--- src/rtl/uart_pkg.sv ---
// Shared UART definitions: ASCII codes, parser/receiver state enums,
// Q9.10 field widths and small decode helpers.
package uart_pkg;

  localparam logic [7:0] CH_0     = 8'h30;
  localparam logic [7:0] CH_9     = 8'h39;
  localparam logic [7:0] CH_PLUS  = 8'h2B;
  localparam logic [7:0] CH_MINUS = 8'h2D;
  localparam logic [7:0] CH_DOT   = 8'h2E;
  localparam logic [7:0] CH_LF    = 8'h0A;
  localparam logic [7:0] CH_CR    = 8'h0D;
  localparam logic [7:0] CH_X     = 8'h58;
  localparam logic [7:0] CH_G     = 8'h47;
  localparam logic [7:0] CH_SP    = 8'h20;

  localparam int INT_W  = 9;
  localparam int FRAC_W = 10;
  localparam int CMD_W  = 1 + INT_W + FRAC_W;

  typedef enum logic [3:0] {
    PS_IDLE,
    PS_CHN,
    PS_SIGN,
    PS_INT0,
    PS_INT1,
    PS_INT2,
    PS_DOT,
    PS_FRAC0,
    PS_FRAC1,
    PS_FRAC2,
    PS_TERM,
    PS_ERR
  } parse_state_t;

  typedef enum logic [1:0] {
    RX_IDLE,
    RX_START,
    RX_DATA,
    RX_STOP
  } rx_state_t;

  function automatic logic is_digit(input logic [7:0] b);
    return (b >= CH_0) && (b <= CH_9);
  endfunction

  function automatic logic is_term(input logic [7:0] b);
    return (b == CH_LF) || (b == CH_CR);
  endfunction

  // acc*10 + d, kept at 10 bits (three digits never exceed 999)
  function automatic logic [9:0] mac10(
    input logic [9:0] acc,
    input logic [3:0] d
  );
    return (acc << 3) + (acc << 1) + {6'd0, d};
  endfunction

endpackage

--- src/rtl/uart_byte_rx.sv ---
// 8N1 byte receiver: 2-FF synchroniser, start-edge detect, mid-bit sampling.
// Ports: clk, rst (async high), rx_i serial in -> byte_o, byte_vld, frame_err.
module uart_byte_rx
  import uart_pkg::*;
#(
  parameter int BAUD_DIV = 234
) (
  input  logic       clk,
  input  logic       rst,
  input  logic       rx_i,
  output logic [7:0] byte_o,
  output logic       byte_vld,
  output logic       frame_err
);

  localparam int HALF = BAUD_DIV / 2;
  localparam int CW   = $clog2(BAUD_DIV + 1);

  rx_state_t     r_state;
  rx_state_t     w_next;
  logic [1:0]    r_sync;
  logic          r_prev;
  logic [CW-1:0] r_cnt;
  logic [2:0]    r_bit;
  logic [7:0]    r_shift;

  logic w_rx;
  logic w_fall;
  logic w_half;
  logic w_full;

  assign w_rx   = r_sync[1];
  assign w_fall = r_prev & ~w_rx;
  assign w_half = (r_cnt == CW'(HALF - 1));
  assign w_full = (r_cnt == CW'(BAUD_DIV - 1));

  always_ff @(posedge clk or posedge rst) begin
    if (rst) begin
      r_sync <= 2'b11;
      r_prev <= 1'b1;
    end else begin
      r_sync <= {r_sync[0], rx_i};
      r_prev <= w_rx;
    end
  end

  always_ff @(posedge clk or posedge rst) begin
    if (rst) r_state <= RX_IDLE;
    else     r_state <= w_next;
  end

  always_comb begin
    w_next = r_state;
    unique case (r_state)
      RX_IDLE:  if (w_fall) w_next = RX_START;
      RX_START: if (w_half) w_next = w_rx ? RX_IDLE : RX_DATA;
      RX_DATA:  if (w_full && r_bit == 3'd7) w_next = RX_STOP;
      RX_STOP:  if (w_full) w_next = RX_IDLE;
      default:  w_next = RX_IDLE;
    endcase
  end

  // Counter restarts on every state change and at each bit boundary.
  always_ff @(posedge clk or posedge rst) begin
    if (rst) begin
      r_cnt   <= '0;
      r_bit   <= 3'd0;
      r_shift <= 8'd0;
    end else begin
      if (r_state == RX_IDLE || w_next != r_state || w_full)
        r_cnt <= '0;
      else
        r_cnt <= r_cnt + 1'b1;
      if (r_state == RX_IDLE)
        r_bit <= 3'd0;
      else if (r_state == RX_DATA && w_full) begin
        r_shift <= {w_rx, r_shift[7:1]};
        r_bit   <= r_bit + 3'd1;
      end
    end
  end

  always_comb begin
    byte_o    = r_shift;
    byte_vld  = (r_state == RX_STOP) && w_full && w_rx;
    frame_err = ((r_state == RX_START) && w_half && w_rx) ||
                ((r_state == RX_STOP) && w_full && !w_rx);
  end

endmodule

--- src/rtl/uart_cmd_rx.sv ---
// UART command receiver: value commands "<c><+|-><ddd>.<ddd><term>" and
// stop/go "X<c><term>" / "G<c><term>". Ports: clk, rst, uart_rx in;
// cmd_valid, cmd_chn, cmd_data (sign-mag Q9.10), stop_o, rx_err, cmd_err out.
module uart_cmd_rx
  import uart_pkg::*;
#(
  parameter int CLK_FREQ  = 27_000_000,
  parameter int BAUD_RATE = 115200,
  parameter int NUM_CHN   = 4
) (
  input  logic             clk,
  input  logic             rst,
  input  logic             uart_rx,
  output logic             cmd_valid,
  output logic [2:0]       cmd_chn,
  output logic [CMD_W-1:0] cmd_data,
  output logic [3:0]       stop_o,
  output logic             rx_err,
  output logic             cmd_err
);

  localparam int BAUD_DIV = CLK_FREQ / BAUD_RATE;

  logic [7:0] w_byte;
  logic       w_bvld;
  logic       w_ferr;

  uart_byte_rx #(
    .BAUD_DIV(BAUD_DIV)
  ) u_byte (
    .clk      (clk),
    .rst      (rst),
    .rx_i     (uart_rx),
    .byte_o   (w_byte),
    .byte_vld (w_bvld),
    .frame_err(w_ferr)
  );

  assign rx_err = w_ferr;

  parse_state_t r_ps;
  parse_state_t w_ps_next;

  logic [2:0]  r_chn;
  logic        r_sg;
  logic        r_stop;
  logic        r_sign;
  logic [9:0]  r_int;
  logic [9:0]  r_frac;
  logic [9:0]  r_frac10;
  logic        r_pend;

  logic       w_digit;
  logic       w_term;
  logic       w_chn_ok;
  logic       w_xg;
  logic       w_ok;
  logic [3:0] w_dval;

  logic w_done;
  logic w_val_done;
  logic w_sg_done;
  logic w_err_pulse;

  assign w_digit  = is_digit(w_byte);
  assign w_term   = is_term(w_byte);
  assign w_chn_ok = (w_byte >= CH_0) && (w_byte < 8'(CH_0 + NUM_CHN));
  assign w_xg     = (w_byte == CH_X) || (w_byte == CH_G);
  assign w_dval   = w_byte[3:0];

  // Is the current byte acceptable in the current parser state?
  always_comb begin
    w_ok = 1'b0;
    unique case (r_ps)
      PS_IDLE:  w_ok = w_chn_ok || w_xg || w_term ||
                       (w_byte == CH_SP);
      PS_CHN:   w_ok = w_chn_ok;
      PS_SIGN:  w_ok = (w_byte == CH_PLUS) ||
                       (w_byte == CH_MINUS);
      PS_INT0,
      PS_INT1,
      PS_INT2,
      PS_FRAC0,
      PS_FRAC1,
      PS_FRAC2: w_ok = w_digit;
      PS_DOT:   w_ok = (w_byte == CH_DOT);
      PS_TERM:  w_ok = w_term;
      PS_ERR:   w_ok = 1'b1;
      default:  w_ok = 1'b0;
    endcase
  end

  always_ff @(posedge clk or posedge rst) begin
    if (rst) r_ps <= PS_IDLE;
    else     r_ps <= w_ps_next;
  end

  // A bad byte that is itself a terminator already closes the
  // command, so it returns straight to IDLE instead of waiting in ERR.
  always_comb begin
    w_ps_next = r_ps;
    if (w_bvld) begin
      if (!w_ok)
        w_ps_next = w_term ? PS_IDLE : PS_ERR;
      else begin
        unique case (r_ps)
          PS_IDLE: begin
            if (w_xg)          w_ps_next = PS_CHN;
            else if (w_chn_ok) w_ps_next = PS_SIGN;
          end
          PS_CHN:   w_ps_next = PS_TERM;
          PS_SIGN:  w_ps_next = PS_INT0;
          PS_INT0:  w_ps_next = PS_INT1;
          PS_INT1:  w_ps_next = PS_INT2;
          PS_INT2:  w_ps_next = PS_DOT;
          PS_DOT:   w_ps_next = PS_FRAC0;
          PS_FRAC0: w_ps_next = PS_FRAC1;
          PS_FRAC1: w_ps_next = PS_FRAC2;
          PS_FRAC2: w_ps_next = PS_TERM;
          PS_TERM:  w_ps_next = PS_IDLE;
          PS_ERR:   if (w_term) w_ps_next = PS_IDLE;
          default:  w_ps_next = PS_IDLE;
        endcase
      end
    end
  end

  // Integer overflow (any value >= 512 sets bit 9) is caught on the
  // terminator; the command is already closed, so no ERR wait.
  always_comb begin
    w_done      = w_bvld && (r_ps == PS_TERM) && w_term;
    w_val_done  = w_done && !r_sg && !r_int[9];
    w_sg_done   = w_done && r_sg;
    w_err_pulse = (w_bvld && !w_ok) ||
                  (w_done && !r_sg && r_int[9]);
  end

  always_ff @(posedge clk or posedge rst) begin
    if (rst) begin
      r_chn  <= 3'd0;
      r_sg   <= 1'b0;
      r_stop <= 1'b0;
      r_sign <= 1'b0;
      r_int  <= 10'd0;
      r_frac <= 10'd0;
    end else if (w_bvld && w_ok) begin
      case (r_ps)
        PS_IDLE: begin
          r_sg   <= w_xg;
          r_stop <= (w_byte == CH_X);
          r_chn  <= w_byte[2:0];
          r_sign <= 1'b0;
          r_int  <= 10'd0;
          r_frac <= 10'd0;
        end
        PS_CHN:  r_chn  <= w_byte[2:0];
        PS_SIGN: r_sign <= (w_byte == CH_MINUS);
        PS_INT0,
        PS_INT1,
        PS_INT2: r_int  <= mac10(r_int, w_dval);
        PS_FRAC0,
        PS_FRAC1,
        PS_FRAC2: r_frac <= mac10(r_frac, w_dval);
        default: ;
      endcase
    end
  end

  // Stage 1: thousandths -> 1/1024 units. Stage 2: output register.
  // Parser fields stay stable across both stages since the next
  // byte is at least a full character time away.
  always_ff @(posedge clk or posedge rst) begin
    if (rst) begin
      r_pend    <= 1'b0;
      r_frac10  <= 10'd0;
      cmd_valid <= 1'b0;
      cmd_chn   <= 3'd0;
      cmd_data  <= '0;
      cmd_err   <= 1'b0;
      stop_o    <= 4'd0;
    end else begin
      r_pend    <= w_val_done;
      r_frac10  <= 10'(({r_frac, 10'd0}) / 20'd1000);
      cmd_valid <= r_pend;
      cmd_err   <= w_err_pulse;
      if (r_pend) begin
        cmd_chn  <= r_chn;
        cmd_data <= {r_sign, r_int[8:0], r_frac10};
      end
      if (w_sg_done)
        stop_o[r_chn[1:0]] <= r_stop;
    end
  end

endmodule

--- config.mk ---
export PLATFORM = ihp-sg13g2
export DESIGN_NAME = uart_cmd_rx
export DESIGN_NICKNAME = d
export VERILOG_FILES = /design/src/rtl/uart_pkg.sv /design/src/rtl/uart_byte_rx.sv /design/src/rtl/uart_cmd_rx.sv
export SDC_FILE = /design/constraint.sdc
export NUM_CORES = 1
export LEC_CHECK = 0
export BUFFER_PORTS_ARGS = -buffer_cell sg13g2_buf_2
export CORE_MARGIN = 20
export CORE_UTILIZATION = 45
export CTS_CLUSTER_DIAMETER = 80
export DETAILED_ROUTE_END_ITERATION = 16
export PLACE_DENSITY = 0.7
export SYNTH_ARGS = -nofsm -noshare
export SYNTH_HDL_FRONTEND = slang
export SYNTH_HIERARCHICAL = 1
export SYNTH_SLANG_ARGS = --single-unit
--- constraint.sdc ---
create_clock -name clk -period 4.5 [get_ports clk]
set_input_delay 0 -clock clk [delete_from_list [all_inputs] [get_ports clk]]
set_output_delay 0 -clock clk [all_outputs]
set_load 0.01 [all_outputs]
After elaboration in Yosys (flattened, before gate mapping)
Cells that the tools add are included.
{"block": "word_totals", "mem_count": 0, "elab_cells": 135, "out_inout_bits": 30, "input_bits": 3, "latch_bits": 0, "ramBits": 0, "rom_bits": 0, "regBits": 94}
{"block": "classes", "n_reduce_logical": 50, "eq_ne": 28, "n_lt_le_gt_ge": 5, "div_mod_pow": 1, "shifts": 0, "bitwise": 3, "add_sub_neg": 6, "multipliers": 0, "muxes": 22}
{"cell": "$pmux 10 s2", "count": 2}
{"cell": "$pmux 4 s10", "count": 1}
{"cell": "$eq 8x6->1 const B", "count": 4}
{"cell": "$eq 8x7->1 const B", "count": 3}
{"cell": "$add 10x10->10", "count": 2}
{"cell": "$add 10x4->10", "count": 2}
{"cell": "$div 20x10->20 const B", "count": 1}
{"cell": "$mux 4", "count": 5}
{"cell": "$logic_and 1x1->1", "count": 18}
{"cell": "$eq 4x3->1 const B", "count": 4}
{"cell": "$eq 4x4->1 const B", "count": 4}
{"cell": "$eq 8x4->1 const B", "count": 2}
{"cell": "$reduce_and 2->1", "count": 6}
{"cell": "$logic_or 1x1->1", "count": 10}
{"cell": "$mux 2", "count": 5}
{"cell": "$add 8x1->8 const B", "count": 1}
{"cell": "$eq 4x2->1 const B", "count": 2}
{"cell": "$eq 8x8->1 const B", "count": 1}
{"cell": "$ge 8x6->1 const B", "count": 1}
{"cell": "$le 8x6->1 const B", "count": 1}
{"cell": "$lt 8x6->1 const B", "count": 1}
{"cell": "$mux 8", "count": 1}
{"cell": "$pmux 2 s4", "count": 1}
{"cell": "$reduce_bool 2->1", "count": 4}
{"cell": "25 further kinds", "count": 33}

Logic depth before layout (Yosys ltp)
Gate-level depths: netlist of the first run.
{"block": "depth", "ltp_word": 9, "ltp_mapped": 28, "depth_no_buf": 19}

Modules after synthesis
The synthesis of the first run kept the hierarchy.
{"module": "uart_cmd_rx", "cells_each": 779, "area_per_inst_um2": 10651.7, "seq_area_each_um2": 3429.2, "n_inst": 1}
{"module": "uart_byte_rx", "cells_each": 104, "area_per_inst_um2": 2059.2, "seq_area_each_um2": 1175.7, "n_inst": 1}

Least setup slack after synthesis of the first run
No wires, ideal clock.
{"block": "synth_path", "path_type": "register to register", "startpoint": "register r_frac[8]", "endpoint": "register r_frac10[0]", "path_stages_with_launch": 26, "setup_time_ns": 0.120, "t_arrival_ns": 3.116, "path_buffers": 7, "required_time_ns": 4.380, "synth_period_minus_slack_ns": 3.236, "slack_ns": 1.264, "path_cell_list": "dfrbpq_1 -> buf_8 -> nand4_1 -> buf_4 -> or2_1 -> a221oi_1 -> buf_2 -> xnor2_1 -> nand4_1 -> buf_4 -> a221oi_1 -> a21oi_2 -> a21o_1 -> buf_4 -> a21o_1 -> a221oi_1 -> buf_2 -> nand3b_1 -> buf_8 -> and4_1 -> nor3_2 -> or4_2 -> xor2_1 -> nand3_1 -> a21o_1 -> nand3_1"}
{"block": "synth_via", "elab_chain_len": 1}
{"item": "from (decl)", "line": "uart_cmd_rx.sv:49", "text": "logic [9:0] r_frac;"}
{"item": "from (signal assigned)", "line": "uart_cmd_rx.sv:163", "text": "PS_FRAC2: r_frac <= mac10(r_frac, w_dval);"}
{"item": "$div 20x10->20", "line": "uart_cmd_rx.sv:183", "text": "r_frac10 <= 10'(({r_frac, 10'd0}) / 20'd1000);"}
{"item": "to (signal assigned)", "line": "uart_cmd_rx.sv:183"}
{"item": "to (decl)", "line": "uart_cmd_rx.sv:50", "text": "logic [9:0] r_frac10;"}
Every way passes these cells.
A chain may end at the register's enable or synchronous reset.

Worst setup path after layout of the first run
{"block": "layout_path", "startpoint": "register r_frac[8]", "endpoint": "register r_frac10[1]"}
The elaborated chain is that of the path after synthesis.

==> flow_metrics.tcl, run 1 <==
set metrics [dict create \
    post-cts-setup-buffer-count 0 \
    fill_cells 1566 \
    final_cell_mix "94 x dfrbpq_1, 85 x o21ai_1, 63 x nand2_1, 62 x buf_1, 58 x nor2_1" \
    clock_sinks 94 \
    yosysTopAreaCellShare 0.362 \
    cp.arrival_ps 4290 \
    worst_pin_slew_ps 488 \
    syn2layout_area_growth_pct 6.09 \
    htreeDepth 4 \
    synth_area_leaders "dfrbpq_1 36%, mux2_1 6.3%, o21ai_1 6.1%" \
    port-buffer-count 32 \
    firstDrtPassIters 5 \
    finalClockSkew_ps 6.86 \
    gr-usage-all-layers 0.0680 \
    vdd_drop_max_uv 4820 \
    grt_overflow 0 \
    outcome "finished, violations left" \
    grt_pass1_wl_um 35700 \
    drv_fanout 1 \
    dr.first_iter.drc_count 368 \
    final_common_cell "dfrbpq_1" \
    layout-drive-gt1-share 0.0784 \
    grt_max_degree 17 \
    min_period_ps 4120 \
    layout.nets 921 \
    place_area_um2 12700 \
    clk_pin_slew_ps 30 \
    synth_cell_types 40 \
    relSlewSlack 0.805 \
    drc 0 \
    worstSetupEndpointType "flop" \
    final_max_slew_viol_count 0 \
    die_width_um 208 \
    syn_area_um2 12700 \
    timing_worst_setup_path_type "reg2reg" \
    max_freq_ghz 0.243 \
    clockRootBuffer "buf_8" \
    syn_area_per_cell_um2 14.4 \
    die_h_um 208 \
    io_pins 33 \
    cts_tree "done" \
    syn_nets 886 \
    clockBufferDepth 2 \
    vias 6111 \
    crit_required_ps 4670 \
    antenna_found_initial 0 \
    hold_path_class "in2async" \
    synth_top_area_cell "dfrbpq_1" \
    routed_wl_um 21400 \
    drv_cap 0 \
    fin_area_um2 13500 \
    synth-main-ff-cell "dfrbpq_1" \
    total_leakage_power_uw 0.930 \
    synth-seq-cells 94 \
    setup_viol 0 \
    dp_hpwl_um 16500 \
    routed_via_density 6.66 \
    gp_congestion 0.472 \
    violations "max-fanout violations" \
    power_density_nw_per_um2 153 \
    antenna_cells 0 \
    cts_made_buffers 17 \
    yosysWarnings 4 \
    worstSkewPairLatency_ps 300 \
    worst_setup_path_start_kind "flop" \
    fin_cells 918 \
    placed_cells_incl_taps 898 \
    hold_viol 0 \
    dp_slack_ps 524 \
    dieArea_um2 43300 \
    coreArea_um2 27200 \
    period_share 0.915 \
    tap_cells 0 \
    initial_core_util 0.467 \
    syn_inst 883 \
    rows 43 \
    drtAntennaViolNets 0 \
    grt_pass1_vias 6195 \
    critPathMaxFanout 8 \
    ys_seq_area_frac 0.362 \
    drt-wirelength-per-cell_um 23.3 \
    rsz0062_at_grt "no" \
    worst_slack_ps 380 \
    setup_tns_ps 0 \
]
-- registers in the layout, summed over array words and instances (netlist names), 4 cells and up --
register	cells
cmd_data	20
r_frac	10
r_frac10	10
r_int	10
r_ps	4
stop_o	4
u_byte/byte_o	8
u_byte/r_cnt	8
-- final cells by class --
cell class	instances	area, um2	share of cell area
Multi-Input combinational cell	672	7160	0.531
Sequential cell	94	4600	0.341
Timing Repair Buffer	95	757	0.0561
Clock buffer	17	749	0.0556
Inverter	38	209	0.0155
Clock inverter	2	10.9	0.000807
-- kinds of logic (layout without fill, tap and decap cells) --
logic type	Yosys count	count (layout)	synth area share
buf+inv	117	152	0.0748
xor+xnor	54	54	0.0617
mux	46	46	0.0659
flops	94	94	0.362
simple gates	364	364	0.266
compound gates	208	208	0.169
-- path summary, 6_finish.rpt --
path | startpoint | to | slack [ps] | cells after the start
max | r_frac[8] | r_frac10[1] | 380 | 20
min | rst | u_byte/r_cnt[4] | 30 | 2
max reg2reg | r_frac[8] | r_frac10[1] | 380 | 20
min reg2reg | u_byte/r_sync[0] | u_byte/r_sync[1] | 200 | 0
max in group asynchronous | rst | r_frac10[3] | 3360 | 7
min in group clk | uart_rx | u_byte/r_sync[0] | 170 | 3
-- per-stage QoR --
| step | hold WS [ps] | utilization | total power [uW] |
|---|---|---|---|
| 2_1_floorplan | 50.8 | - | 1270 |
| 3_3_place_gp | 112 | 0.467 | 1280 |
| 3_5_place_dp | 109 | 0.467 | 1280 |
| 4_1_cts | 34.4 | 0.495 | 2080 |
| 5_1_grt | 25.4 | 0.495 | 2120 |
| 6_report | 29.9 | 0.495 | 2060 |
-- timing repair --
item                                    4_1_cts  5_1_grt
hold endpoints to repair                      1        0
hold buffers                                  1        0
resized for setup                             0        0
endpoints found under the setup margin        0        0
-- worst max-delay path, cell delays in order, from the launching register on --
cell and delay [ps]:
dfrbpq_1 240, nand4_1 320, buf_1 180, nand2_1 70
o21ai_1 200, a22oi_1 350, a221oi_1 270, buf_1 190
or4_1 220, o21ai_1 200, nand2b_1 100, o21ai_1 170
a221oi_1 240, nand3b_1 270, and4_1 170, nor4_1 210
nor3_2 90, nand3b_1 220, and3_1 130, o21ai_1 80
nand3_1 70
-- where the power goes --
group	switching [uW]	total [uW]	internal (uW)
clock	252	786	533
sequential	26.6	1200	1180
combinational	36.9	71.4	34.4
-- cell usage after synthesis (2+ instances only) --
cell      count
nor2_1       58
nor3_2        5
mux2_2        2
nor2_2        3
and4_1        9
nand2_1      63
nand3_1      46
dfrbpq_1     94
nand4_1      14
buf_4        11
buf_2        13
nor3_1       32
xnor2_1      40
nand2b_1     21
nor4_1       10
and3_1        9
a21o_1       30
a21oi_2       5
buf_8         4
a22oi_1      21
nor2b_1      20
o21ai_1      85
buf_1        51
or2_1        22
a221oi_1     17
or3_1         8
and2_1       24
xor2_1       14
a21oi_1      50
inv_1        37
or4_1         7
nand3b_1      6
or4_2         2
mux2_1       44
-- per-layer routing --
| metal | vias up | wire [um] | global-route usage |
|---|---|---|---|
| Metal1 | 3221 | - | - |
| Metal2 | 2755 | 10800 | 0.161 |
| Metal3 | 133 | 9980 | 0.116 |
| Metal4 | 2 | 608 | 0 |
| Metal5 | - | 4 | 0 |
Power figures use the tool's default switching activity.
==> run 2, diff against run 1 <==
==> constraint.sdc (replaced) <==
create_clock -name clk -period 4.46 [get_ports clk]
set_input_delay 0 -clock clk [delete_from_list [all_inputs] [get_ports clk]]
set_output_delay 0 -clock clk [all_outputs]
set_load 0.01 [all_outputs]
==> flow_metrics.tcl, run 2 (synthesis results as in run 1) <==
set metrics [dict create \
    outcome "finished, violations left" \
    violations "max-fanout violations" \
    power_density_nw_per_um2 154 \
    timing_worst_setup_path_type "reg2reg" \
    worstSkewPairLatency_ps 300 \
    path_buf_inv 0 \
    critPathMaxFanout 7 \
    finalClockSkew_ps 7.16 \
    worst_path_largest_cell_delay_ps 410 \
    layout.nets 924 \
    min_period_ps 4080 \
    reg2reg_slack_ps 380 \
    die_width_um 208 \
    largest_register_ffs 20 \
    cp.arrival_ps 4250 \
    relSlewSlack 0.806 \
    gp_congestion 0.472 \
    reg2reg_depth 18 \
    hold_viol 0 \
    die_h_um 208 \
    worst_pin_slew_ps 488 \
    vdd_drop_max_uv 4880 \
    grt_max_degree 17 \
    io_pins 33 \
    total_leakage_power_uw 0.928 \
    port-buffer-count 32 \
    firstDrtPassIters 5 \
    rsz0062_at_grt "no" \
    r2r-end "r_frac10[1]" \
    path_cells "nand4_1 -> or2_1 -> a221oi_1 -> xnor2_1 -> nand4_1 -> a221oi_1 -> a21oi_2 -> a21o_1 -> a21o_1 -> a221oi_1 -> nand3b_1 -> a21oi_1 -> nor4_1 -> nor3_2 -> nand3b_1 -> and3_1 -> o21ai_1 -> nand3_1" \
    dr.first_iter.drc_count 335 \
    metal3_length_um 9960 \
    antenna_cells 0 \
    top_register "cmd_data" \
    cts_resized 0 \
    worst_setup_path_start_kind "flop" \
    rows 43 \
    hold_path_class "in2async" \
    fill_cells 1568 \
    setup_tns_ps 0 \
    clockRootBuffer "buf_8" \
    htreeDepth 4 \
    final_cell_mix "94 x dfrbpq_1, 85 x o21ai_1, 64 x buf_1, 63 x nand2_1, 58 x nor2_1" \
    grt_pass1_vias 6195 \
    clk_pin_slew_ps 30 \
    routed_via_density 6.66 \
    slowest_stage "a221oi_1" \
    dieArea_um2 43300 \
    final_max_slew_viol_count 0 \
    initial_core_util 0.467 \
    grt_pass1_wl_um 35700 \
    crit_top_cell "a221oi_1" \
    clock_sinks 94 \
    layout-drive-gt1-share 0.0793 \
    grt_overflow 0 \
    drv_fanout 1 \
    wl_metal2_um 10900 \
    period_share 0.914 \
    vias 6136 \
    cts_tree "done" \
    path_delay_family "simple AND/OR/NAND/NOR gates" \
    top_layer_used "Metal5" \
    dp_hpwl_um 16500 \
    final_common_cell "dfrbpq_1" \
    setup_viol 0 \
    drv_cap 0 \
    fin_cells 921 \
    clockBufferDepth 2 \
    antenna_found_initial 0 \
    coreArea_um2 27200 \
    max_freq_ghz 0.245 \
    drt-wirelength-per-cell_um 23.2 \
    crit_required_ps 4640 \
    timing.rr.start "r_frac[8]" \
    drtAntennaViolNets 0 \
    syn2layout_area_growth_pct 6.28 \
    placed_cells_incl_taps 898 \
    worstSetupEndpointType "flop" \
    routed_wl_um 21400 \
    drc 0 \
    wl_metal4_um 516 \
    gr-usage-all-layers 0.0680 \
    tap_cells 0 \
    cts_made_buffers 17 \
]
run 2: cell count changes in the layout (fill, tap and decap cells not counted), sizes merged:
cell	delta
buf	+3
run 2: power breakdown:
part           switching [uW]  internal (uW)  total, uW
sequential               26.8           1190       1210
combinational            37.1           34.7       72.0
clock                     255            538        794
total                     319           1760       2080
run 2: worst reg2reg max path: cells and delay by family, from the launching register on:
family / cells / stage delay, ps
and+or+nand+nor: 9 / 1800
AOI/OAI and AO/OA: 8 / 1740
DFF: 1 / 240
xor gates and xnor gates: 1 / 160
run 2: final cells by class:
cell class / count / area [um2] / share of cell area
multi-input combinational: 672 / 7160 / 0.530
inverter: 38 / 209 / 0.0154
clock inverter: 2 / 10.9 / 0.000806
timing repair buffer: 98 / 780 / 0.0577
sequential: 94 / 4600 / 0.341
clock buffer: 17 / 749 / 0.0555
run 2: through the flow:
step	power (uW)	worst slack (ps)	utilization	hold slack (ps)	area, um2
final	2080	382	0.496	24.8	13500
after global routing	2140	74.9	0.496	25.4	13500
after CTS	2090	495	0.495	34.4	13500
after detailed placement	1300	484	0.467	109	12700
after global placement	1290	554	0.467	112	12700
after floorplan	1280	1220	-	50.8	12700
run 2: timing repair:
action                                  4_1_cts  5_1_grt
hold endpoints to repair                      1        0
setup buffers                                 0        3
hold buffers                                  1        0
endpoints found under the setup margin        0        1
run 2: worst max path at each step:
stage	startpoint	endpoint	slack, ps	cells past startpoint
2_1_floorplan	r_frac[8]	r_frac10[0]	1220	25
3_3_place_gp	r_frac[8]	r_frac10[1]	550	18
3_5_place_dp	r_frac[8]	r_frac10[1]	480	19
4_1_cts	r_frac[8]	r_frac10[1]	490	19
5_1_grt	r_frac[8]	r_frac10[1]	70	18
6_report	r_frac[8]	r_frac10[1]	380	18
run 2: layer usage:
| layer | track usage | up-vias |
|---|---|---|
| Metal2 | 0.161 | 2775 |
| Metal1 | - | 3226 |
| Metal4 | 0 | 2 |
| Metal3 | 0.116 | 133 |
| Metal5 | 0 | - |
